This design was run with modified .lib files in place of the original ASAP7 PDK's. Gate delays, capacitances and power were changed (see the excerpt below), so these are not the results of the original ASAP7. The PDK's .lef, .gds and wire RC files are unchanged.

$ cat config.mk
export PLATFORM = asap7
export DESIGN_NAME = rv4028_bus_arbiter_flat
export DESIGN_NICKNAME = d
export VERILOG_FILES = /design/src/rtl/rv4028_bus_arbiter_if.sv /design/src/rtl/rv4028_bus_arbiter.sv /design/src/flat_wrapper.sv
export SDC_FILE = /design/constraint.sdc
export NUM_CORES = 1
export LEC_CHECK = 0
export ABC_AREA = 1
export BUFFER_PORTS_ARGS = -buffer_cell BUFx4_ASAP7_75t_R
export CAP_MARGIN = 0
export CELL_PAD_IN_SITES_DETAIL_PLACEMENT = 0
export CELL_PAD_IN_SITES_GLOBAL_PLACEMENT = 1
export CORE_MARGIN = 0.75
export CORE_UTILIZATION = 50
export CORNER = TC
export DETAILED_ROUTE_END_ITERATION = 10
export PLACE_DENSITY_LB_ADDON = 0.1
export SETUP_SLACK_MARGIN = 15.0
export SLEW_MARGIN = 25
export SYNTH_ARGS = -nofsm -noshare
export SYNTH_HDL_FRONTEND = slang
export SYNTH_SLANG_ARGS = --single-unit
export TC_NLDM_LIB_FILES = /design/modified/asap7sc7p5t_AO_RVT_TT_nldm_211120.lib /design/modified/asap7sc7p5t_INVBUF_RVT_TT_nldm_220122.lib /design/modified/asap7sc7p5t_OA_RVT_TT_nldm_211120.lib /design/modified/asap7sc7p5t_SIMPLE_RVT_TT_nldm_211120.lib /design/modified/asap7sc7p5t_SEQ_RVT_TT_nldm_220123.lib
$ cat constraint.sdc
# times in ps, capacitances in fF
create_clock -name clk -period 500 [get_ports clk]
set_input_delay 50 -clock clk [delete_from_list [all_inputs] [get_ports clk]]
set_output_delay 50 -clock clk [all_outputs]
set_load 5 [all_outputs]
$ cat src/rtl/rv4028_bus_arbiter_if.sv
// Bus-sharing signals between the RV4028 CPU, the external masters and the arbiter.
// Handshake: mreq is a level request held for the whole tenure. mgnt (one-hot or zero)
// stays high until the master drops mreq. busrq_n/busack_n are the CPU's low-active
// request/acknowledge pair; busack_n low means the CPU has released the bus.
interface rv4028_bus_arbiter_if #(
  parameter int NUM_MASTERS = 2
);
  logic                   busack_n;
  logic                   busrq_n;
  logic [NUM_MASTERS-1:0] mreq;
  logic [NUM_MASTERS-1:0] mgnt;
  logic                   preempt;
  logic [1:0]             owner;
  logic                   err;

  // master: the arbiter, which owns grant/request generation.
  modport master (
    input  busack_n, mreq,
    output busrq_n, mgnt, preempt, owner, err
  );

  // slave: the CPU and the requesting masters.
  modport slave (
    output busack_n, mreq,
    input  busrq_n, mgnt, preempt, owner, err
  );
endinterface

$ cat src/rtl/rv4028_bus_arbiter.sv
// Round-robin arbiter lending the RV4028 bus from the CPU to external masters,
// with a tenure limit, turnaround gap and a mandatory CPU slot between tenures.
module rv4028_bus_arbiter #(
  parameter int NUM_MASTERS = 2,
  parameter int MAX_HOLD    = 256,
  parameter int TURNAROUND  = 1,
  parameter int HOLD_W      = 9
) (
  input  logic                clk,
  input  logic                rst,
  rv4028_bus_arbiter_if.master bus,
  output logic [2:0]          dbg_state
);

  typedef enum logic [2:0] {
    S_IDLE   = 3'd0,
    S_REQ    = 3'd1,
    S_GRANT  = 3'd2,
    S_GAP    = 3'd3,
    S_RETURN = 3'd4
  } state_t;

  localparam int GAP_W = (TURNAROUND > 1) ? $clog2(TURNAROUND) : 1;
  localparam bit HOLD_ON = (MAX_HOLD > 0);
  localparam logic [HOLD_W-1:0] HOLD_LIM = HOLD_W'((MAX_HOLD > 0) ? MAX_HOLD - 1 : 0);

  state_t                 state, state_nx;
  logic                   busrq_n_q, busrq_n_nx;
  logic [NUM_MASTERS-1:0] mgnt_q, mgnt_nx;
  logic                   preempt_q, preempt_nx;
  logic [1:0]             owner_q, owner_nx;
  logic                   err_q, err_nx;
  logic [1:0]             rr_ptr, rr_nx;
  logic [HOLD_W-1:0]      hold_cnt, hold_nx;
  logic [GAP_W-1:0]       gap_cnt, gap_nx;

  logic [3:0] req4;
  logic [2:0] idx;
  logic [1:0] winner;
  logic       found;

  function automatic logic [1:0] rr_next(input logic [1:0] w);
    logic [2:0] n;
    n = {1'b0, w} + 3'd1;
    if (n >= 3'(NUM_MASTERS)) n = 3'd0;
    return n[1:0];
  endfunction

  // Winner: first requesting master at or after rr_ptr, wrapping modulo NUM_MASTERS.
  always_comb begin
    req4   = 4'(bus.mreq);
    idx    = 3'd0;
    winner = rr_ptr;
    found  = 1'b0;
    for (int i = 0; i < NUM_MASTERS; i++) begin
      idx = {1'b0, rr_ptr} + 3'(i);
      if (idx >= 3'(NUM_MASTERS)) idx = idx - 3'(NUM_MASTERS);
      if (!found && req4[idx[1:0]]) begin
        found  = 1'b1;
        winner = idx[1:0];
      end
    end
  end

  always_comb begin
    state_nx   = state;
    busrq_n_nx = busrq_n_q;
    mgnt_nx    = mgnt_q;
    preempt_nx = preempt_q;
    owner_nx   = owner_q;
    err_nx     = err_q;
    rr_nx      = rr_ptr;
    hold_nx    = hold_cnt;
    gap_nx     = gap_cnt;
    case (state)
      S_IDLE: begin
        busrq_n_nx = 1'b1;
        if (|bus.mreq) begin
          state_nx   = S_REQ;
          busrq_n_nx = 1'b0;
        end
      end
      S_REQ: begin
        if (!bus.busack_n) begin
          if (found) begin
            state_nx   = S_GRANT;
            mgnt_nx    = NUM_MASTERS'(4'b0001 << winner);
            owner_nx   = winner;
            hold_nx    = '0;
            preempt_nx = HOLD_ON && (HOLD_LIM == '0);
          end else begin
            state_nx   = S_RETURN;
            busrq_n_nx = 1'b1;
          end
        end
      end
      S_GRANT: begin
        if (bus.busack_n) begin
          // CPU took the bus back under a live grant: abort the tenure.
          state_nx   = S_RETURN;
          err_nx     = 1'b1;
          mgnt_nx    = '0;
          preempt_nx = 1'b0;
          busrq_n_nx = 1'b1;
          hold_nx    = '0;
          rr_nx      = rr_next(owner_q);
        end else if (!req4[owner_q]) begin
          mgnt_nx    = '0;
          preempt_nx = 1'b0;
          hold_nx    = '0;
          rr_nx      = rr_next(owner_q);
          if (TURNAROUND == 0) begin
            state_nx   = S_RETURN;
            busrq_n_nx = 1'b1;
          end else begin
            state_nx = S_GAP;
            gap_nx   = '0;
          end
        end else begin
          if (hold_cnt != '1) hold_nx = hold_cnt + 1'b1;
          preempt_nx = HOLD_ON && (hold_nx >= HOLD_LIM);
        end
      end
      S_GAP: begin
        if (gap_cnt == GAP_W'(TURNAROUND - 1)) begin
          state_nx   = S_RETURN;
          busrq_n_nx = 1'b1;
        end else begin
          gap_nx = gap_cnt + 1'b1;
        end
      end
      S_RETURN: begin
        busrq_n_nx = 1'b1;
        if (bus.busack_n) state_nx = S_IDLE;
      end
      default: begin
        state_nx   = S_IDLE;
        busrq_n_nx = 1'b1;
        mgnt_nx    = '0;
        preempt_nx = 1'b0;
      end
    endcase
  end

  always_ff @(posedge clk or posedge rst) begin
    if (rst) begin
      state     <= S_IDLE;
      busrq_n_q <= 1'b1;
      mgnt_q    <= '0;
      preempt_q <= 1'b0;
      owner_q   <= 2'd0;
      err_q     <= 1'b0;
      rr_ptr    <= 2'd0;
      hold_cnt  <= '0;
      gap_cnt   <= '0;
    end else begin
      state     <= state_nx;
      busrq_n_q <= busrq_n_nx;
      mgnt_q    <= mgnt_nx;
      preempt_q <= preempt_nx;
      owner_q   <= owner_nx;
      err_q     <= err_nx;
      rr_ptr    <= rr_nx;
      hold_cnt  <= hold_nx;
      gap_cnt   <= gap_nx;
    end
  end

  assign bus.busrq_n = busrq_n_q;
  assign bus.mgnt    = mgnt_q;
  assign bus.preempt = preempt_q;
  assign bus.owner   = owner_q;
  assign bus.err     = err_q;
  assign dbg_state   = state;

endmodule
$ cat src/flat_wrapper.sv
// flat-port wrapper written by rule: the top's interface ports become plain ports
module rv4028_bus_arbiter_flat 
#(
  parameter int NUM_MASTERS = 2,
  parameter int MAX_HOLD    = 256,
  parameter int TURNAROUND  = 1,
  parameter int HOLD_W      = 9
)
  (clk, rst, dbg_state, bus_busack_n, bus_mreq, bus_busrq_n, bus_mgnt, bus_preempt, bus_owner, bus_err);
  rv4028_bus_arbiter_if #(.NUM_MASTERS(NUM_MASTERS)) bus_i ();
  input  logic clk;
  input  logic rst;
  output logic [2:0] dbg_state;
  input wire logic [$bits(bus_i.busack_n)-1:0] bus_busack_n;
  input wire logic [$bits(bus_i.mreq)-1:0] bus_mreq;
  output wire logic [$bits(bus_i.busrq_n)-1:0] bus_busrq_n;
  output wire logic [$bits(bus_i.mgnt)-1:0] bus_mgnt;
  output wire logic [$bits(bus_i.preempt)-1:0] bus_preempt;
  output wire logic [$bits(bus_i.owner)-1:0] bus_owner;
  output wire logic [$bits(bus_i.err)-1:0] bus_err;
  assign bus_i.busack_n = bus_busack_n;
  assign bus_i.mreq = bus_mreq;
  assign bus_busrq_n = bus_i.busrq_n;
  assign bus_mgnt = bus_i.mgnt;
  assign bus_preempt = bus_i.preempt;
  assign bus_owner = bus_i.owner;
  assign bus_err = bus_i.err;
  rv4028_bus_arbiter #(.NUM_MASTERS(NUM_MASTERS), .MAX_HOLD(MAX_HOLD), .TURNAROUND(TURNAROUND), .HOLD_W(HOLD_W)) u_core (.clk(clk), .rst(rst), .bus(bus_i), .dbg_state(dbg_state));
endmodule
$ cat asap7_excerpts/config.mk
# Excerpt of asap7/config.mk
# The design's config.mk overrides what is set with ?=.
export DONT_USE_CELLS          = *x1p*_ASAP7* *xp*_ASAP7*
export DONT_USE_CELLS          += SDF* ICG*
export PLACE_DENSITY ?= 0.60
export MIN_ROUTING_LAYER       ?= M2
export MIN_CLK_ROUTING_LAYER   ?= M4
export MAX_ROUTING_LAYER       ?= M7
$ cat asap7_excerpts/tech.lef
# Excerpt of asap7/lef/asap7_tech_1x_201209.lef
LAYER M2
  TYPE ROUTING ;
  DIRECTION HORIZONTAL ;
  WIDTH 0.018 ;
  PITCH 0.045 0.036 ;
END M2
LAYER M3
  TYPE ROUTING ;
  DIRECTION VERTICAL ;
  PITCH 0.036 ;
  WIDTH 0.018 ;
END M3
LAYER M4
  TYPE ROUTING ;
  DIRECTION HORIZONTAL ;
  PITCH 0.048 ;
  WIDTH 0.024 ;
END M4
LAYER M5
  TYPE ROUTING ;
  DIRECTION VERTICAL ;
  PITCH 0.048 ;
  WIDTH 0.024 ;
END M5
LAYER M6
  TYPE ROUTING ;
  DIRECTION HORIZONTAL ;
  PITCH 0.064 ;
  WIDTH 0.032 ;
END M6
LAYER M7
  TYPE ROUTING ;
  DIRECTION VERTICAL ;
  PITCH 0.064 ;
  WIDTH 0.032 ;
  TYPE ROUTING ;
  DIRECTION VERTICAL ;
END M7
# Excerpt of asap7/lef/asap7sc7p5t_28_R_1x_220121a.lef
SITE asap7sc7p5t
  CLASS CORE ;
  SIZE 0.054 BY 0.270 ;
END asap7sc7p5t
$ cat asap7_excerpts/setRC.tcl
# Excerpt of asap7/setRC.tcl
# kohm/um and fF/um, for estimates until the routed wires are extracted.
set_layer_rc -layer M2 -resistance 4.62311E-02 -capacitance 1.84542E-01
set_layer_rc -layer M3 -resistance 3.63251E-02 -capacitance 1.53955E-01
set_layer_rc -layer M4 -resistance 2.03083E-02 -capacitance 1.89434E-01
set_layer_rc -layer M5 -resistance 1.93005E-02 -capacitance 1.71593E-01
set_layer_rc -layer M6 -resistance 1.18619E-02 -capacitance 1.76146E-01
set_layer_rc -layer M7 -resistance 1.25311E-02 -capacitance 1.47030E-01
set_wire_rc -signal -resistance 3.23151E-02 -capacitance 1.73323E-01
set_wire_rc -clock -resistance 5.13971E-02 -capacitance 1.44549E-01
$ cat asap7_excerpts/modified/cells.lib
/* Modified .lib (not the original ASAP7 values) */
/* An excerpt, not the whole library; the values are the modified ones that the flow read. Cells:
   for some kinds of gate, the type with the most total area after synthesis of the first run. Some
   cells of the worst setup path after layout of the first run are included. Delay tables are given
   for some arcs of that path, cut to the rows and columns near its slews and loads. The other
   tables are samples, cut to their first index points. Units and nominal conditions, the same in
   each file, are given once. Everything else is left out. */
/* /design/modified/asap7sc7p5t_AO_RVT_TT_nldm_211120.lib (modified) */
library (asap7sc7p5t_AO_RVT_TT_nldm_211120) {
  delay_model : table_lookup;
  capacitive_load_unit (1,ff);
  leakage_power_unit : "1pW";
  time_unit : "1ps";
  voltage_unit : "1V";
  input_threshold_pct_fall : 50;
  input_threshold_pct_rise : 50;
  nom_voltage : 0.7;
  output_threshold_pct_fall : 50;
  output_threshold_pct_rise : 50;
  slew_lower_threshold_pct_fall : 10;
  slew_lower_threshold_pct_rise : 10;
  slew_upper_threshold_pct_fall : 90;
  slew_upper_threshold_pct_rise : 90;
  lu_table_template (delay_template_7x7_x1) {
    variable_1 : input_net_transition;
    variable_2 : total_output_net_capacitance;
  }
  cell (AOI21x1_ASAP7_75t_R) {
    area : 0.11664;
    leakage_power () {
      value : 238.683;
    }
    pin (Y) {
      direction : output;
      function : "(!A1 * !B) + (!A2 * !B)";
      timing () {
        related_pin : "A2";
        timing_sense : negative_unate;
        timing_type : combinational;
        cell_fall (delay_template_7x7_x1) {
          index_1 ("20, 40");
          index_2 ("0.36, 0.72");
          values ( \
            "10.4581, 11.8421", \
            "13.2422, 14.9913" \
          );
        }
      }
    }
    pin (A1) {
      direction : input;
      capacitance : 0.890016;
    }
    pin (A2) {
      direction : input;
      capacitance : 0.770631;
    }
    pin (B) {
      direction : input;
      capacitance : 0.907496;
    }
  }
}
/* /design/modified/asap7sc7p5t_INVBUF_RVT_TT_nldm_220122.lib (modified) */
library (asap7sc7p5t_INVBUF_RVT_TT_nldm_211120) {
  lu_table_template (delay_template_7x7_x1) {
    variable_1 : input_net_transition;
    variable_2 : total_output_net_capacitance;
  }
  cell (BUFx6f_ASAP7_75t_R) {
    area : 0.1458;
    leakage_power () {
      value : 527.961;
    }
    pin (Y) {
      direction : output;
      function : "A";
      timing () {
        related_pin : "A";
        timing_sense : positive_unate;
        timing_type : combinational;
        cell_rise (delay_template_7x7_x1) {
          index_1 ("5, 10, 20");
          index_2 ("2.88, 5.76");
          values ( \
            "24.3836, 28.4033", \
            "27.257, 31.2684", \
            "32.7443, 36.7395" \
          );
        }
      }
    }
    pin (A) {
      direction : input;
      capacitance : 0.854038;
    }
  }
  cell (INVx1_ASAP7_75t_R) {
    area : 0.04374;
    leakage_power () {
      value : 82.8773;
    }
    pin (Y) {
      direction : output;
      function : "!A";
      timing () {
        related_pin : "A";
        timing_sense : negative_unate;
        timing_type : combinational;
        cell_rise (delay_template_7x7_x1) {
          index_1 ("5, 10, 20");
          index_2 ("0.72, 1.44");
          values ( \
            "9.73908, 13.8762", \
            "12.2661, 16.3784", \
            "16.3464, 21.5287" \
          );
        }
      }
    }
    pin (A) {
      direction : input;
      capacitance : 0.452547;
    }
  }
}
/* /design/modified/asap7sc7p5t_OA_RVT_TT_nldm_211120.lib (modified) */
library (asap7sc7p5t_OA_RVT_TT_nldm_211120) {
  lu_table_template (delay_template_7x7_x1) {
    variable_1 : input_net_transition;
    variable_2 : total_output_net_capacitance;
  }
  power_lut_template (power_template_7x7_x1) {
    variable_1 : input_transition_time;
    variable_2 : total_output_net_capacitance;
  }
  cell (OAI21x1_ASAP7_75t_R) {
    area : 0.11664;
    leakage_power () {
      value : 376.829;
    }
    pin (Y) {
      direction : output;
      function : "(!A1 * !A2) + (!B)";
      timing () {
        related_pin : "A1";
        timing_sense : negative_unate;
        timing_type : combinational;
        cell_rise (delay_template_7x7_x1) {
          index_1 ("40, 80, 160");
          index_2 ("1.44, 2.88");
          values ( \
            "25.6036, 33.0183", \
            "33.6763, 43.5514", \
            "44.7215, 57.8773" \
          );
        }
      }
      internal_power () {
        related_pin : "B";
        when : "(!A1 * A2)";
        rise_power (power_template_7x7_x1) {
          index_1 ("5, 10, 20");
          index_2 ("0.72, 1.44");
          values ( \
            "0.43182, 0.436458", \
            "0.419242, 0.427642", \
            "0.413776, 0.416231" \
          );
        }
      }
    }
    pin (A1) {
      direction : input;
      capacitance : 0.8343;
    }
    pin (A2) {
      direction : input;
      capacitance : 0.714373;
    }
    pin (B) {
      direction : input;
      capacitance : 0.938018;
    }
  }
}
/* /design/modified/asap7sc7p5t_SIMPLE_RVT_TT_nldm_211120.lib (modified) */
library (asap7sc7p5t_SIMPLE_RVT_TT_nldm_211120) {
  lu_table_template (delay_template_7x7_x1) {
    variable_1 : input_net_transition;
    variable_2 : total_output_net_capacitance;
  }
  power_lut_template (power_template_7x7_x1) {
    variable_1 : input_transition_time;
    variable_2 : total_output_net_capacitance;
  }
  cell (AND3x4_ASAP7_75t_R) {
    area : 0.20412;
    leakage_power () {
      value : 414.897;
    }
    pin (Y) {
      direction : output;
      function : "(A * B * C)";
      timing () {
        related_pin : "A";
        timing_sense : positive_unate;
        timing_type : combinational;
        cell_rise (delay_template_7x7_x1) {
          index_1 ("5, 10, 20");
          index_2 ("2.88, 5.76, 11.52");
          values ( \
            "33.3927, 38.9719, 48.2475", \
            "35.3707, 40.7401, 50.0008", \
            "39.1883, 44.7378, 53.985" \
          );
        }
      }
    }
    pin (A) {
      direction : input;
      capacitance : 0.766081;
    }
    pin (B) {
      direction : input;
      capacitance : 0.733689;
    }
    pin (C) {
      direction : input;
      capacitance : 0.758289;
    }
  }
  cell (MAJx2_ASAP7_75t_R) {
    area : 0.13122;
    leakage_power () {
      value : 377.551;
    }
    pin (Y) {
      direction : output;
      function : "(A * B) + (A * C) + (B * C)";
      timing () {
        related_pin : "A";
        timing_sense : positive_unate;
        timing_type : combinational;
        cell_rise (delay_template_7x7_x1) {
          index_1 ("5, 10, 20");
          index_2 ("1.44, 2.88");
          values ( \
            "33.582, 39.541", \
            "35.868, 41.8152", \
            "40.8807, 46.8046" \
          );
        }
      }
    }
    pin (A) {
      direction : input;
      capacitance : 0.507975;
    }
    pin (B) {
      direction : input;
      capacitance : 0.958553;
    }
    pin (C) {
      direction : input;
      capacitance : 0.815159;
    }
  }
  cell (NAND2x1_ASAP7_75t_R) {
    area : 0.08748;
    leakage_power () {
      value : 132.291;
    }
    pin (Y) {
      direction : output;
      function : "(!A) + (!B)";
    }
    pin (A) {
      direction : input;
      capacitance : 0.673324;
    }
    pin (B) {
      direction : input;
      capacitance : 0.673425;
    }
  }
  cell (NAND2x2_ASAP7_75t_R) {
    area : 0.1458;
    pin (Y) {
      direction : output;
      function : "(!A) + (!B)";
      timing () {
        related_pin : "A";
        timing_sense : negative_unate;
        timing_type : combinational;
        cell_rise (delay_template_7x7_x1) {
          index_1 ("40, 80");
          index_2 ("2.88, 5.76, 11.52");
          values ( \
            "34.6383, 43.958, 59.8948", \
            "47.5134, 60.0694, 79.8947" \
          );
        }
      }
    }
    pin (A) {
      direction : input;
      capacitance : 1.30699;
    }
    pin (B) {
      direction : input;
      capacitance : 1.38687;
    }
  }
  cell (NOR2x1_ASAP7_75t_R) {
    area : 0.08748;
    leakage_power () {
      value : 174.794;
    }
    pin (Y) {
      direction : output;
      function : "(!A * !B)";
      internal_power () {
        related_pin : "B";
        rise_power (power_template_7x7_x1) {
          index_1 ("5, 10, 20");
          index_2 ("0.72, 1.44");
          values ( \
            "0.294224, 0.299991", \
            "0.284896, 0.293769", \
            "0.278492, 0.28322" \
          );
        }
      }
    }
    pin (A) {
      direction : input;
      capacitance : 0.710966;
    }
    pin (B) {
      direction : input;
      capacitance : 0.722198;
    }
  }
  cell (NOR3x2_ASAP7_75t_R) {
    area : 0.2916;
    pin (Y) {
      direction : output;
      function : "(!A * !B * !C)";
      timing () {
        related_pin : "A";
        timing_sense : negative_unate;
        timing_type : combinational;
        cell_fall (delay_template_7x7_x1) {
          index_1 ("40, 80, 160");
          index_2 ("2.88, 5.76, 11.52");
          values ( \
            "33.3458, 43.5641, 59.1759", \
            "44.1858, 57.6272, 78.5399", \
            "59.4653, 78.0086, 106.757" \
          );
        }
      }
    }
    pin (A) {
      direction : input;
      capacitance : 1.89062;
    }
    pin (B) {
      direction : input;
      capacitance : 1.84894;
    }
    pin (C) {
      direction : input;
      capacitance : 1.70562;
    }
  }
  cell (OR3x1_ASAP7_75t_R) {
    area : 0.08748;
    leakage_power () {
      value : 124.471;
    }
    pin (Y) {
      direction : output;
      function : "(A) + (B) + (C)";
      timing () {
        related_pin : "A";
        timing_sense : positive_unate;
        timing_type : combinational;
        cell_rise (delay_template_7x7_x1) {
          index_1 ("5, 10, 20");
          index_2 ("0.72, 1.44");
          values ( \
            "18.7596, 23.0746", \
            "21.1224, 25.4292", \
            "25.1761, 29.4934" \
          );
        }
      }
    }
    pin (A) {
      direction : input;
      capacitance : 0.520528;
    }
    pin (B) {
      direction : input;
      capacitance : 0.486695;
    }
    pin (C) {
      direction : input;
      capacitance : 0.486946;
    }
  }
  cell (TIEHIx1_ASAP7_75t_R) {
    area : 0.04374;
    leakage_power () {
      value : 1.64845;
    }
    pin (H) {
      direction : output;
      function : "1";
    }
  }
  cell (XOR2x2_ASAP7_75t_R) {
    area : 0.16038;
    leakage_power () {
      value : 449.875;
    }
    pin (Y) {
      direction : output;
      function : "(A * !B) + (!A * B)";
      timing () {
        related_pin : "A";
        timing_sense : positive_unate;
        timing_type : combinational;
        when : "!B";
        cell_rise (delay_template_7x7_x1) {
          index_1 ("5, 10, 20");
          index_2 ("1.44, 2.88, 5.76");
          values ( \
            "23.5173, 27.5057, 34.3412", \
            "24.7488, 28.7345, 35.5699", \
            "27.0324, 30.9995, 37.811" \
          );
        }
      }
    }
    pin (A) {
      direction : input;
      capacitance : 0.709044;
    }
    pin (B) {
      direction : input;
      capacitance : 0.748464;
    }
  }
}
/* /design/modified/asap7sc7p5t_SEQ_RVT_TT_nldm_220123.lib (modified) */
library (asap7sc7p5t_SEQ_RVT_TT_nldm_220123) {
  lu_table_template (delay_template_7x7) {
    variable_1 : input_net_transition;
    variable_2 : total_output_net_capacitance;
  }
  power_lut_template (passive_power_template_7x1) {
    variable_1 : input_transition_time;
  }
  cell (DFFASRHQNx1_ASAP7_75t_R) {
    area : 0.37908;
    leakage_power () {
      value : 522.285;
    }
    pin (QN) {
      direction : output;
      function : "IQN";
      timing () {
        related_pin : "CLK";
        timing_sense : non_unate;
        timing_type : rising_edge;
        cell_rise (delay_template_7x7) {
          index_1 ("40, 80");
          index_2 ("2.88, 5.76");
          values ( \
            "87.7749, 104.139", \
            "96.9418, 113.306" \
          );
        }
      }
    }
    pin (CLK) {
      direction : input;
      capacitance : 0.416609;
      internal_power () {
        when : "(!D * !RESETN * !SETN * !QN)";
        rise_power (passive_power_template_7x1) {
          index_1 ("5, 10");
          values ( \
            "0.291045, 0.287878" \
          );
        }
      }
    }
    pin (D) {
      direction : input;
      capacitance : 0.505511;
    }
    pin (RESETN) {
      direction : input;
      capacitance : 0.665811;
    }
    pin (SETN) {
      direction : input;
      capacitance : 0.971505;
    }
    ff (IQN,IQNN) {
      clear : "!SETN";
      clocked_on : "CLK";
      next_state : "!D";
      preset : "!RESETN";
    }
  }
}
Results with the modified .lib:
Cells and area after synthesis of the first run, for the excerpt's cell types
{"cell": "DFFASRHQNx1", "n": 19, "area_um2": 7.203}
{"cell": "OAI21x1", "n": 14, "area_um2": 1.633}
{"cell": "NOR2x1", "n": 13, "area_um2": 1.137}
{"cell": "NAND2x1", "n": 10, "area_um2": 0.875}
{"cell": "INVx1", "n": 16, "area_um2": 0.700}
{"cell": "XOR2x2", "n": 4, "area_um2": 0.642}
{"cell": "AOI21x1", "n": 5, "area_um2": 0.583}
{"cell": "BUFx6f", "n": 4, "area_um2": 0.583}
{"cell": "OR3x1", "n": 4, "area_um2": 0.350}
{"cell": "NAND2x2", "n": 2, "area_um2": 0.292}
{"cell": "NOR3x2", "n": 1, "area_um2": 0.292}
{"cell": "AND3x4", "n": 1, "area_um2": 0.204}
{"cell": "MAJx2", "n": 1, "area_um2": 0.131}
{"cell": "TIEHIx1", "n": 1, "area_um2": 0.044}
{"cell": "other types (16)", "n": 41, "area_um2": 4.257}
{"cell": "all cells", "n": 136, "area_um2": 18.925}

Cell delays on the worst setup path of the routed design of the first run
With extracted wires. A load is pins plus wire; the timer also models wire resistance, so a delay can differ from the table's value at that load.
{"block": "layout_launch", "kind": "reg2reg", "launch_clk_at_ps": 74.9}
{"cell": "DFFASRHQNx1", "pins": "CLK->QN", "edge_in_out": "rise->rise", "input_wire_delay_ps": 0.0, "input_transition_ps": 49.6, "fanout": 4, "load_cap_fF": 4.24, "cell_delay_ps": 97.5}
{"cell": "NOR2x2", "pins": "A->Y", "edge_in_out": "rise->fall", "input_wire_delay_ps": 0.3, "input_transition_ps": 60.8, "fanout": 5, "load_cap_fF": 4.62, "cell_delay_ps": 46.7}
{"cell": "NAND2x2", "pins": "A->Y", "edge_in_out": "fall->rise", "input_wire_delay_ps": 0.9, "input_transition_ps": 51.2, "fanout": 3, "load_cap_fF": 3.65, "cell_delay_ps": 40.9}
{"cell": "NOR3x2", "pins": "A->Y", "edge_in_out": "rise->fall", "input_wire_delay_ps": 0.2, "input_transition_ps": 43.5, "fanout": 7, "load_cap_fF": 5.43, "cell_delay_ps": 43.3}
{"cell": "OAI21x1", "pins": "A1->Y", "edge_in_out": "fall->rise", "input_wire_delay_ps": 0.6, "input_transition_ps": 53.3, "fanout": 2, "load_cap_fF": 1.92, "cell_delay_ps": 31.0}
{"cell": "NOR2x1", "pins": "B->Y", "edge_in_out": "rise->fall", "input_wire_delay_ps": 0.2, "input_transition_ps": 36.5, "fanout": 1, "load_cap_fF": 0.85, "cell_delay_ps": 24.0}
{"cell": "NAND2x1", "pins": "A->Y", "edge_in_out": "fall->rise", "input_wire_delay_ps": 0.1, "input_transition_ps": 23.6, "fanout": 1, "load_cap_fF": 0.83, "cell_delay_ps": 23.6}
{"cell": "AOI21x1", "pins": "A2->Y", "edge_in_out": "rise->fall", "input_wire_delay_ps": 0.1, "input_transition_ps": 23.5, "fanout": 1, "load_cap_fF": 0.55, "cell_delay_ps": 11.7}
{"block": "layout_path_end", "arrival_ps": 396.0, "t_required_ps": 577.4, "setup_slack_ps": 181.4}

Results with the modified .lib:
==> results of run 1 <==
-- sequential cells by signal (all words and copies together) (netlist names) --
signal              flops
u_core.bus.err          1
u_core.bus.busrq_n      1
u_core.bus.owner        1
u_core.dbg_state        3
u_core.hold_cnt         9
u_core.bus.mgnt         2
u_core.bus.preempt      1
u_core.rr_ptr           1
-- metrics by stage --
| stage | utilization | area (um^2) | instances | power [uW] |
|---|---|---|---|---|
| after detailed placement | 0.5977 | 21.67 | 205 | 177.2 |
| after global routing | 0.6062 | 21.97 | 209 | 208.4 |
| after global placement | 0.5977 | 21.67 | 205 | 176.9 |
| after floorplan | - | 19.71 | 154 | 155.6 |
| final | 0.6062 | 21.97 | 209 | 200.1 |
| after CTS | 0.6062 | 21.97 | 209 | 201.4 |
-- cell families after synthesis --
kind of cell	count (synthesis)	share of synthesized area
other cells	2	0.004622
compound gates	40	0.2473
simple gates	40	0.2227
xor+xnor	4	0.03390
fa+ha+maj	1	0.006934
flops	19	0.3806
buf+inv	30	0.1040
-- final timing paths --
| path | startpoint | to | slack (ps) | cells after the start |
|---|---|---|---|---|
| worst max-delay path | u_core.hold_cnt[0] | u_core.bus.preempt | 181 | 7 |
| min in group asynchronous | rst | u_core.bus.mgnt[0] | 19 | 3 |
| worst min register to register | u_core.bus.mgnt[1] | u_core.bus.mgnt[1] | 61 | 1 |
| max in group asynchronous | rst | u_core.bus.busrq_n | 435 | 3 |
| worst min-delay path | bus_busack_n | u_core.dbg_state[2] | 18 | 3 |
| worst max register to register | u_core.hold_cnt[0] | u_core.bus.preempt | 181 | 7 |
-- area by class of cell --
| cell class | count | area (um^2) | share of cell area |
|---|---|---|---|
| Inverter | 23 | 1.166 | 0.05309 |
| Tap cell | 44 | 1.283 | 0.05839 |
| Sequential cell | 19 | 7.203 | 0.3278 |
| Clock buffer | 4 | 0.3062 | 0.01393 |
| Tie cell | 20 | 0.8748 | 0.03981 |
| Multi-Input combinational cell | 85 | 9.667 | 0.4399 |
| Timing Repair Buffer | 14 | 1.473 | 0.06702 |
-- layer usage --
layer	track usage	up-vias	routed length [um]
M5	0.02656	0	9
M3	0.1301	55	143
M7	0	-	0
M6	0	0	0
M4	0.01938	14	21
M2	0.1680	644	122
M1	-	476	-
-- critical path, cell delays in order (launching register included) --
cell and delay (ps):
DFFASRHQNx1 98, NOR2x2 47, NAND2x2 41, NOR3x2 43, OAI21x1 31, NOR2x1 24, NAND2x1 24, AOI21x1 12
-- power groups by stage --
stage	logic, uW	registers (uW)	clock network [uW]
3_3_place_gp	109	67.7	0
2_1_floorplan	89.3	66.4	0
6_report	109	66.3	25.1
5_1_grt	114	67.4	26.8
4_1_cts	110	66.4	25.4
3_5_place_dp	109	68.1	0
-- cell usage in the layout, fill, tap and decap left out --
master	Yosys	routed
AND2x2	1	1
AND3x1	2	2
AND3x4	1	1
AO21x1	6	6
AO22x2	2	2
AOI211x1	1	1
AOI21x1	5	5
AOI22x1	1	1
BUFx2	3	3
BUFx3	0	1
BUFx4	0	13
BUFx6f	4	1
DFFASRHQNx1	19	19
INVx1	16	16
INVx2	3	3
INVx3	4	4
MAJx2	1	1
NAND2x1	10	10
NAND2x2	2	2
NAND3x1	1	1
NOR2x1	13	13
NOR2x2	3	3
NOR3x2	1	1
OA211x2	2	2
OA21x2	5	5
OAI21x1	14	14
OAI22x1	4	4
OR3x1	4	4
OR4x1	2	2
TIEHIx1	1	19
TIELOx1	1	1
XOR2x2	4	4
==> run summary, run 1 <==
Worst EP required: 577 ps
CTS tree: done
Final setup viols: 0
first-pass GRT wire length: 521 um
maximum VDD drop: 1.575 mV
Synth Flop Type: DFFASRHQNx1
CTS-repair resized insts: 0
Netlist Area Pre-Place: 18.93 um^2
Post-synth top cells: DFFASRHQNx1 (19), INVx1 (16), OAI21x1 (14)
layout net count: 171
final WL: 297 um
Worst-Margin Slew: 76.41 ps
routed len/inst: 1.421 um
sequential element share of the synthesized area: 0.3806
core area: 36.25 um^2
Die H: 7.652 um
DRC Markers: 0
Psw: 76.97 uW
DRT iter0 DRCs: 23
area leader, netlist: DFFASRHQNx1
total track usage: 0.07009
post-route setup TNS: 0 ps
fraction of the cycle the final worst path needs: 0.6372
Comb power frac: 0.544
most area-consuming cells after synthesis: DFFASRHQNx1 (38%), OAI21x1 (8.6%), NOR2x1 (6.0%)
Area growth, synth to finish: 16.10%
Die ar.: 58.55 um^2
part of the power in the clock network: 0.125
Buffers on Ports: 13
Final GP Congestion: 0.5128
hold_ws: 18.18 ps
CTS H-tree depth: 1
final worst setup slack: 181.4 ps
clock latency on the worst-skew pair: 77 ps
vias in the first global route: 1203
P_int: 123.1 uW
RSZ-0062 raised after global routing: no
Syn Inst Count: 136
post-synth cell types: 30
Place WS: 187.7 ps
share of the synthesized area in the top cell type: 0.3806
Via Count: 1189
clk buf depth: 2
max-capacitance violation count: 0
HPWL Detailed: 230.9 um
number of diodes: 0
PD cells: 9107 mW/mm^2
Synth Area per Inst: 0.1392 um^2
starting density of the core: 0.5221
status: completed
grt ovf: 0
worst setup path class: register to register
headroom to the max-slew limit: 0.7612
Die W: 7.652 um
Root Buffer: BUFx2
pin count of the biggest net entering global routing: 20
Synth Register Bits: 19
Flop pwr share: 0.331
Row Count: 22
Reg clk slew, reported paths: 53 ps
Post-CTS Setup Inserts: 0
Startpoint Class: register
CTS Hold Bufs: 0
Critical Path End Type: register
Leakage: 0.02801 uW
Slew Viols, Final: 0
io pins: 15
Antenna Nets Post-Route: 0
filler instances: 182
drt pass-1 iters: 2
ys async rst share: 1.000
worst hold-check path type: primary input to register
Sink Count: 19
via/cell ratio: 5.689
CTS Buf Count: 3
layout cell share with drive strength beyond 1: 0.2848
fin crit period: 318.6 ps
Final Skew: 6.562 ps
fmax: 3.139 GHz
YS warnings: 1
most frequent cell after synthesis: DFFASRHQNx1
worst-path fanout max: 7
critical path arrival: 396 ps
final hold violation count: 0
Switching Fraction: 0.3846
(Power assumes the default switching activity.)
==> inputs of run 2 (changes only) <==
--- a/config.mk
+++ b/config.mk
@@ -11,7 +11,7 @@
 export CELL_PAD_IN_SITES_DETAIL_PLACEMENT = 0
 export CELL_PAD_IN_SITES_GLOBAL_PLACEMENT = 1
 export CORE_MARGIN = 0.75
-export CORE_UTILIZATION = 50
+export CORE_UTILIZATION = 47
 export CORNER = TC
 export DETAILED_ROUTE_END_ITERATION = 10
 export PLACE_DENSITY_LB_ADDON = 0.1
==> constraint.sdc (replaced) <==
# times in ps, capacitances in fF
create_clock -name clk -period 320 [get_ports clk]
set_input_delay 32 -clock clk [delete_from_list [all_inputs] [get_ports clk]]
set_output_delay 32 -clock clk [all_outputs]
set_load 5 [all_outputs]
Results with the modified .lib:
==> run 2 against run 1 <==
  * Register-to-register slack worse by 160 ps
  * Non-clock buffer count is 13 higher
  * Sequential power is 55% higher
  * Highest routed layer unchanged
==> run summary, run 2 (synthesized netlist as in run 1, its figures left out) <==
number of diodes: 0 (unchanged)
Slowest-stage cell, CP: DFFASRHQNx1
HPWL Detailed: 249.2 um (+7.9%)
core area: 39.23 um^2 (+8.2%)
worst-path fanout max: 7 (unchanged)
DRT iter0 DRCs: 13 (-43%)
fraction of the cycle the final worst path needs: 0.9350 (+0.2979)
M3 Wirelength: 169 um (+18%)
critical path's largest stage delay: 100 ps (+3 ps)
DRC Markers: 0 (unchanged)
CP Cell Sequence: AND3x4, INVx5, NOR2x2, INVx3, NAND2x1, OAI21x1
layout net count: 184 (+7.6%)
Buffers on Ports: 13 (unchanged)
Worst-Margin Slew: 99.22 ps (+22.81 ps)
Final Skew: 5.540 ps (-1.021 ps)
first-pass GRT wire length: 552 um (+6.0%)
final WL: 316 um (+6.4%)
starting density of the core: 0.4823 (-0.03978)
grt ovf: 0 (unchanged)
pin count of the biggest net entering global routing: 20 (unchanged)
DR WL M4: 19 um (-9.5%)
PD cells: 13980 mW/mm^2 (+54%)
Row Count: 23 (+4.5%)
CTS Buf Count: 3 (unchanged)
vias in the first global route: 1274 (+5.9%)
fin crit period: 299.2 ps (-19.38 ps)
Antenna Nets Post-Route: 0 (unchanged)
via/cell ratio: 5.607 (-1.4%)
Root Buffer: BUFx2
Worst EP required: 379 ps (-198 ps)
fmax: 3.342 GHz (+6.5%)
worst setup path class: register to register
final worst setup slack: 20.79 ps (-160.6 ps)
clock latency on the worst-skew pair: 75 ps (about the same)
Final GP Congestion: 0.5057 (-1.4%)
final hold violation count: 0 (unchanged)
Place WS: 17.73 ps (-170.0 ps)
Placement Cell Area: 22.47 um^2 (+3.7%)
Final setup viols: 0 (unchanged)
Critical Path End Type: register
Slew Viols, Final: 0 (unchanged)
non-filler cells, final: 224 (+7.2%)
io pins: 15 (unchanged)
maximum VDD drop: 3.913 mV (+150%)
total track usage: 0.07277 (+0.002673)
M2 WL: 118 um (-3.3%)
Startpoint Class: register
Reg clk slew, reported paths: 50 ps (-3 ps)
worst hold-check path type: primary input to async pin
status: completed
Area growth, synth to finish: 25.65%
headroom to the max-slew limit: 0.6899 (-0.07127)
CTS H-tree depth: 1 (unchanged)
most frequent cells in the layout: DFFASRHQNx1 (19), TIEHIx1 (19), INVx1 (16)
layout cell share with drive strength beyond 1: 0.3371 (+0.05223)
Die ar.: 61.54 um^2 (+5.1%)
Via Count: 1256 (+5.6%)
post-route setup TNS: 0 ps (unchanged)
post-route cell area: 23.78 um^2 (+8.2%)
Die H: 7.845 um (+2.5%)
routed len/inst: 1.411 um (-0.73%)
Biggest register: u_core.hold_cnt
placed insts: 212 (+3.4%)
clk buf depth: 2 (unchanged)
Largest register FFs: 9 (unchanged)
max-capacitance violation count: 0 (unchanged)
CTS tree: done
critical path arrival: 358 ps (-38 ps)
drt pass-1 iters: 3 (+1)
RSZ-0062 raised after global routing: yes
Sink Count: 19 (unchanged)
Leakage: 0.03330 uW (+19%)
Die W: 7.845 um (+2.5%)
## run 2: changes by cell type in the layout (fill, tap and decap cells not counted), sizes merged
cell / change
BUF: +13
## run 2: critical path: cells and delay by family, from the launching register on
family	cells	cell delay, ps
flops	1	100
compound gates	1	18
simple gates	3	115
buf+inv	2	48
## run 2: path summary, 6_finish.rpt
kind | slack, ps | to | depth (start not counted) | start
hold reg to reg | 61 | u_core.bus.mgnt[1] | 1 | u_core.bus.mgnt[1]
setup / recovery | 21 | u_core.dbg_state[2] | 6 | u_core.dbg_state[2]
max in group asynchronous | 147 | u_core.bus.busrq_n | 5 | rst
hold / removal | 18 | u_core.hold_cnt[4] | 3 | rst
min in group clk | 22 | u_core.rr_ptr[0] | 5 | bus_mreq[1]
setup reg to reg | 21 | u_core.dbg_state[2] | 6 | u_core.dbg_state[2]
## run 2: power by group
| group | switching [uW] | internal, uW | leakage [uW] |
|---|---|---|---|
| clock | 19.4 | 19.1 | 0.000396 |
| sequential | 15.0 | 87.9 | 0.00543 |
| combinational | 88.9 | 102 | 0.0275 |
## run 2: layout make-up
class                      count  area (um^2)
multi-input combinational     85        9.667
tie                           20       0.8748
fill                         210        15.45
tap                           46        1.341
inverter                      23        1.210
timing repair buffer          27        3.178
clock buffer                   4       0.3062
sequential                    19        7.203
## run 2: stage by stage
stage               hold slack [ps]    util  total power [uW]
floorplan                     54.09       -             243.5
global placement              62.27  0.5727             287.7
detailed placement            63.28  0.5727             288.9
CTS                           23.11  0.5935             332.4
global route                  15.50  0.6061             347.7
finish                        18.26  0.6061             332.5
## run 2: timing repair
item,in CTS,in global routing
pin swaps,0,3
setup buffers,3,1
hold endpoints to repair,1,8
gates resized for setup,0,3
setup endpoints to repair,1,8
hold buffers,1,1
## run 2: routing by layer
layer / global-route usage / part of all wire / vias up
M3: 0.1593 / 0.53 / 57
M5: 0.02142 / 0.028 / 0
M1: - / - / 502
M2: 0.1515 / 0.37 / 685
M4: 0.02102 / 0.060 / 12
M7: 0 / 0 / -
M6: 0 / 0 / 0
==> inputs of run 3 (changes only) <==
==> constraint.sdc (replaced) <==
# times in ps, capacitances in fF
create_clock -name clk -period 290 [get_ports clk]
set_input_delay 29 -clock clk [delete_from_list [all_inputs] [get_ports clk]]
set_output_delay 29 -clock clk [all_outputs]
set_load 5 [all_outputs]
Results with the modified .lib:
==> run 3 against run 2 <==
  * The run now ends with negative setup slack unresolved
  * Cell count is 2.7% higher
  * Total power is 21% higher
  * Global-route usage is 0.083 points higher
  * Via count is 1.9% higher
  * Critical endpoint is now u_core.bus.preempt
  * Largest power group unchanged
==> run summary, run 3 (synthesized netlist as in run 1, its figures left out) <==
Area growth, synth to finish: 33.97%
DRT iter0 DRCs: 7 (-6)
Leakage: 0.03777 uW (+13%)
Root Buffer: BUFx2
starting density of the core: 0.4823 (unchanged)
drt pass-1 iters: 2 (-1)
maximum VDD drop: 4.558 mV (+16%)
fraction of the cycle the final worst path needs: 1.052 (+0.1166)
non-filler cells, final: 230 (+2.7%)
Worst EP required: 346 ps (-33 ps)
fmax: 3.279 GHz (-1.9%)
PD cells: 15850 mW/mm^2 (+13%)
worst hold-check path type: primary input to async pin
total track usage: 0.07360 (+0.0008312)
CTS H-tree depth: 1 (unchanged)
number of diodes: 0 (unchanged)
Worst-Margin Slew: 100.8 ps (+1.598 ps)
CTS Buf Count: 3 (unchanged)
post-route setup TNS: -55.12 ps (-55.12 ps)
CP endpoint: u_core.bus.preempt
most common cell after layout, fill and taps aside: BUFx6f
Total Power: 401.8 uW (+21%)
hold_ws: 15.80 ps (-2.462 ps)
Critical Path End Type: register
Die H: 7.845 um (unchanged)
first-pass GRT wire length: 541 um (-2.0%)
clk buf depth: 2 (unchanged)
filler instances: 204 (-2.9%)
Reg clk slew, reported paths: 50 ps (about the same)
Biggest register: u_core.hold_cnt
status: finished with violations
worst setup path class: register to register
RSZ-0062 raised after global routing: yes
storage element area: 7.203 um^2 (unchanged)
Slew Viols, Final: 0 (unchanged)
io pins: 15 (unchanged)
post-route cell area: 25.35 um^2 (+6.6%)
CTS tree: done
critical path arrival: 361 ps (+3 ps)
grt ovf: 0 (unchanged)
Die W: 7.845 um (unchanged)
pin count of the biggest net entering global routing: 13 (-35%)
Largest register FFs: 9 (unchanged)
Final Skew: 5.691 ps (+0.1509 ps)
vias in the first global route: 1263 (-0.86%)
via/cell ratio: 5.565 (-0.75%)
max-capacitance violation count: 0 (unchanged)
Antenna Nets Post-Route: 0 (unchanged)
worst-path fanout max: 6 (-1)
Placement Cell Area: 23.87 um^2 (+6.2%)
layout cell share with drive strength beyond 1: 0.3913 (+0.05423)
Final GP Congestion: 0.4961 (-1.9%)
fin crit period: 305.0 ps (+5.763 ps)
failing checks: negative setup slack
placed insts: 221 (+4.2%)
reg2reg start: u_core.dbg_state[1]
headroom to the max-slew limit: 0.6849 (-0.004993)
clock latency on the worst-skew pair: 76 ps (about the same)
cells on worst reg2reg path: 8 (+2)
Startpoint Class: register
core area: 39.23 um^2 (unchanged)
Row Count: 23 (unchanged)
Sink Count: 19 (unchanged)
HPWL Detailed: 265.3 um (+6.5%)
Buffers on Ports: 13 (unchanged)
Critical path origin: u_core.dbg_state[1]
final WL: 326 um (+3.2%)
RR Endpoint: u_core.bus.preempt
Via Count: 1280 (+1.9%)
final worst setup slack: -14.97 ps (-35.76 ps)
footprint of the multi-input gates: 10.02 um^2 (+3.6%)
Final setup viols: 10 (+10)
routed len/inst: 1.417 um (+0.47%)
layout net count: 190 (+3.3%)
Die ar.: 61.54 um^2 (unchanged)
final hold violation count: 0 (unchanged)
R2R Setup Slk: -15 ps (-36 ps)
most frequent cells in the layout: BUFx6f (20), DFFASRHQNx1 (19), TIEHIx1 (19)
DRC Markers: 0 (unchanged)
-- run 3: cell count changes in the layout (fill, tap and decap cells not counted) --
cell / delta
AND3x4: +1
BUFx4: -2
INVx1: -1
NOR2x2: +2
AND3x1: -1
NAND2x1: -2
BUFx4f: -2
BUFx12f: +1
NOR2x1: -2
NAND2x2: +2
BUFx2: -1
BUFx6f: +10
INVx2: +1
-- run 3: worst min-delay path by stage --
stage	end	slack, ps	cells past startpoint
after floorplan	u_core.bus.err	51	1
after global placement	u_core.bus.mgnt[1]	62	1
after detailed placement	u_core.bus.mgnt[0]	63	1
after CTS	u_core.rr_ptr[0]	14	3
after global routing	u_core.bus.owner[0]	13	3
final	u_core.rr_ptr[0]	16	3
-- run 3: area by class of cell --
cell class / instances / area share
multi-input cells: 85 / 0.3951
clock buffers: 4 / 0.01208
repair buffers: 33 / 0.1731
tie cells: 20 / 0.03450
inverters: 23 / 0.04830
flip-flops and latches: 19 / 0.2841
well taps: 46 / 0.05290
-- run 3: timing repair --
action | in CTS | in global routing
endpoints found under the hold margin | 6 | 0
endpoints found under the setup margin | 14 | 22
hold buffers | 1 | 0
setup buffers | 3 | 1
pin swaps | 5 | 6
gates resized for setup | 7 | 4
-- run 3: layer usage --
layer	GRT usage	vias to the layer above	share of wire	wire, um
M3	0.1701	49	0.57	185
M6	0	0	0	0
M5	0.02806	0	0.028	9
M7	0	-	0	0
M4	0.02102	11	0.052	17
M2	0.1369	706	0.35	114
M1	-	514	-	-
-- run 3: worst max-delay path: stages, from the launching register on --
cell	delay, ps
DFFASRHQNx1	91
INVx3	25
AND3x4	43
INVx5	13
NOR2x2	31
OAI21x1	24
NOR2x1	23
NAND2x1	18
AOI21x1	15
-- run 3: metrics by stage --
step,util,worst slack [ps]
floorplan,-,-7.862
global placement,0.6083,-3.808
detailed placement,0.6083,-9.254
CTS,0.6369,-14.37
global route,0.6462,-28.58
finish,0.6462,-14.97
-- run 3: report_power, final --
group	internal (uW)	switching, uW
Clock	21.0	21.4
Combinational	142	104
Sequential	97.0	16.7
Total	260	142
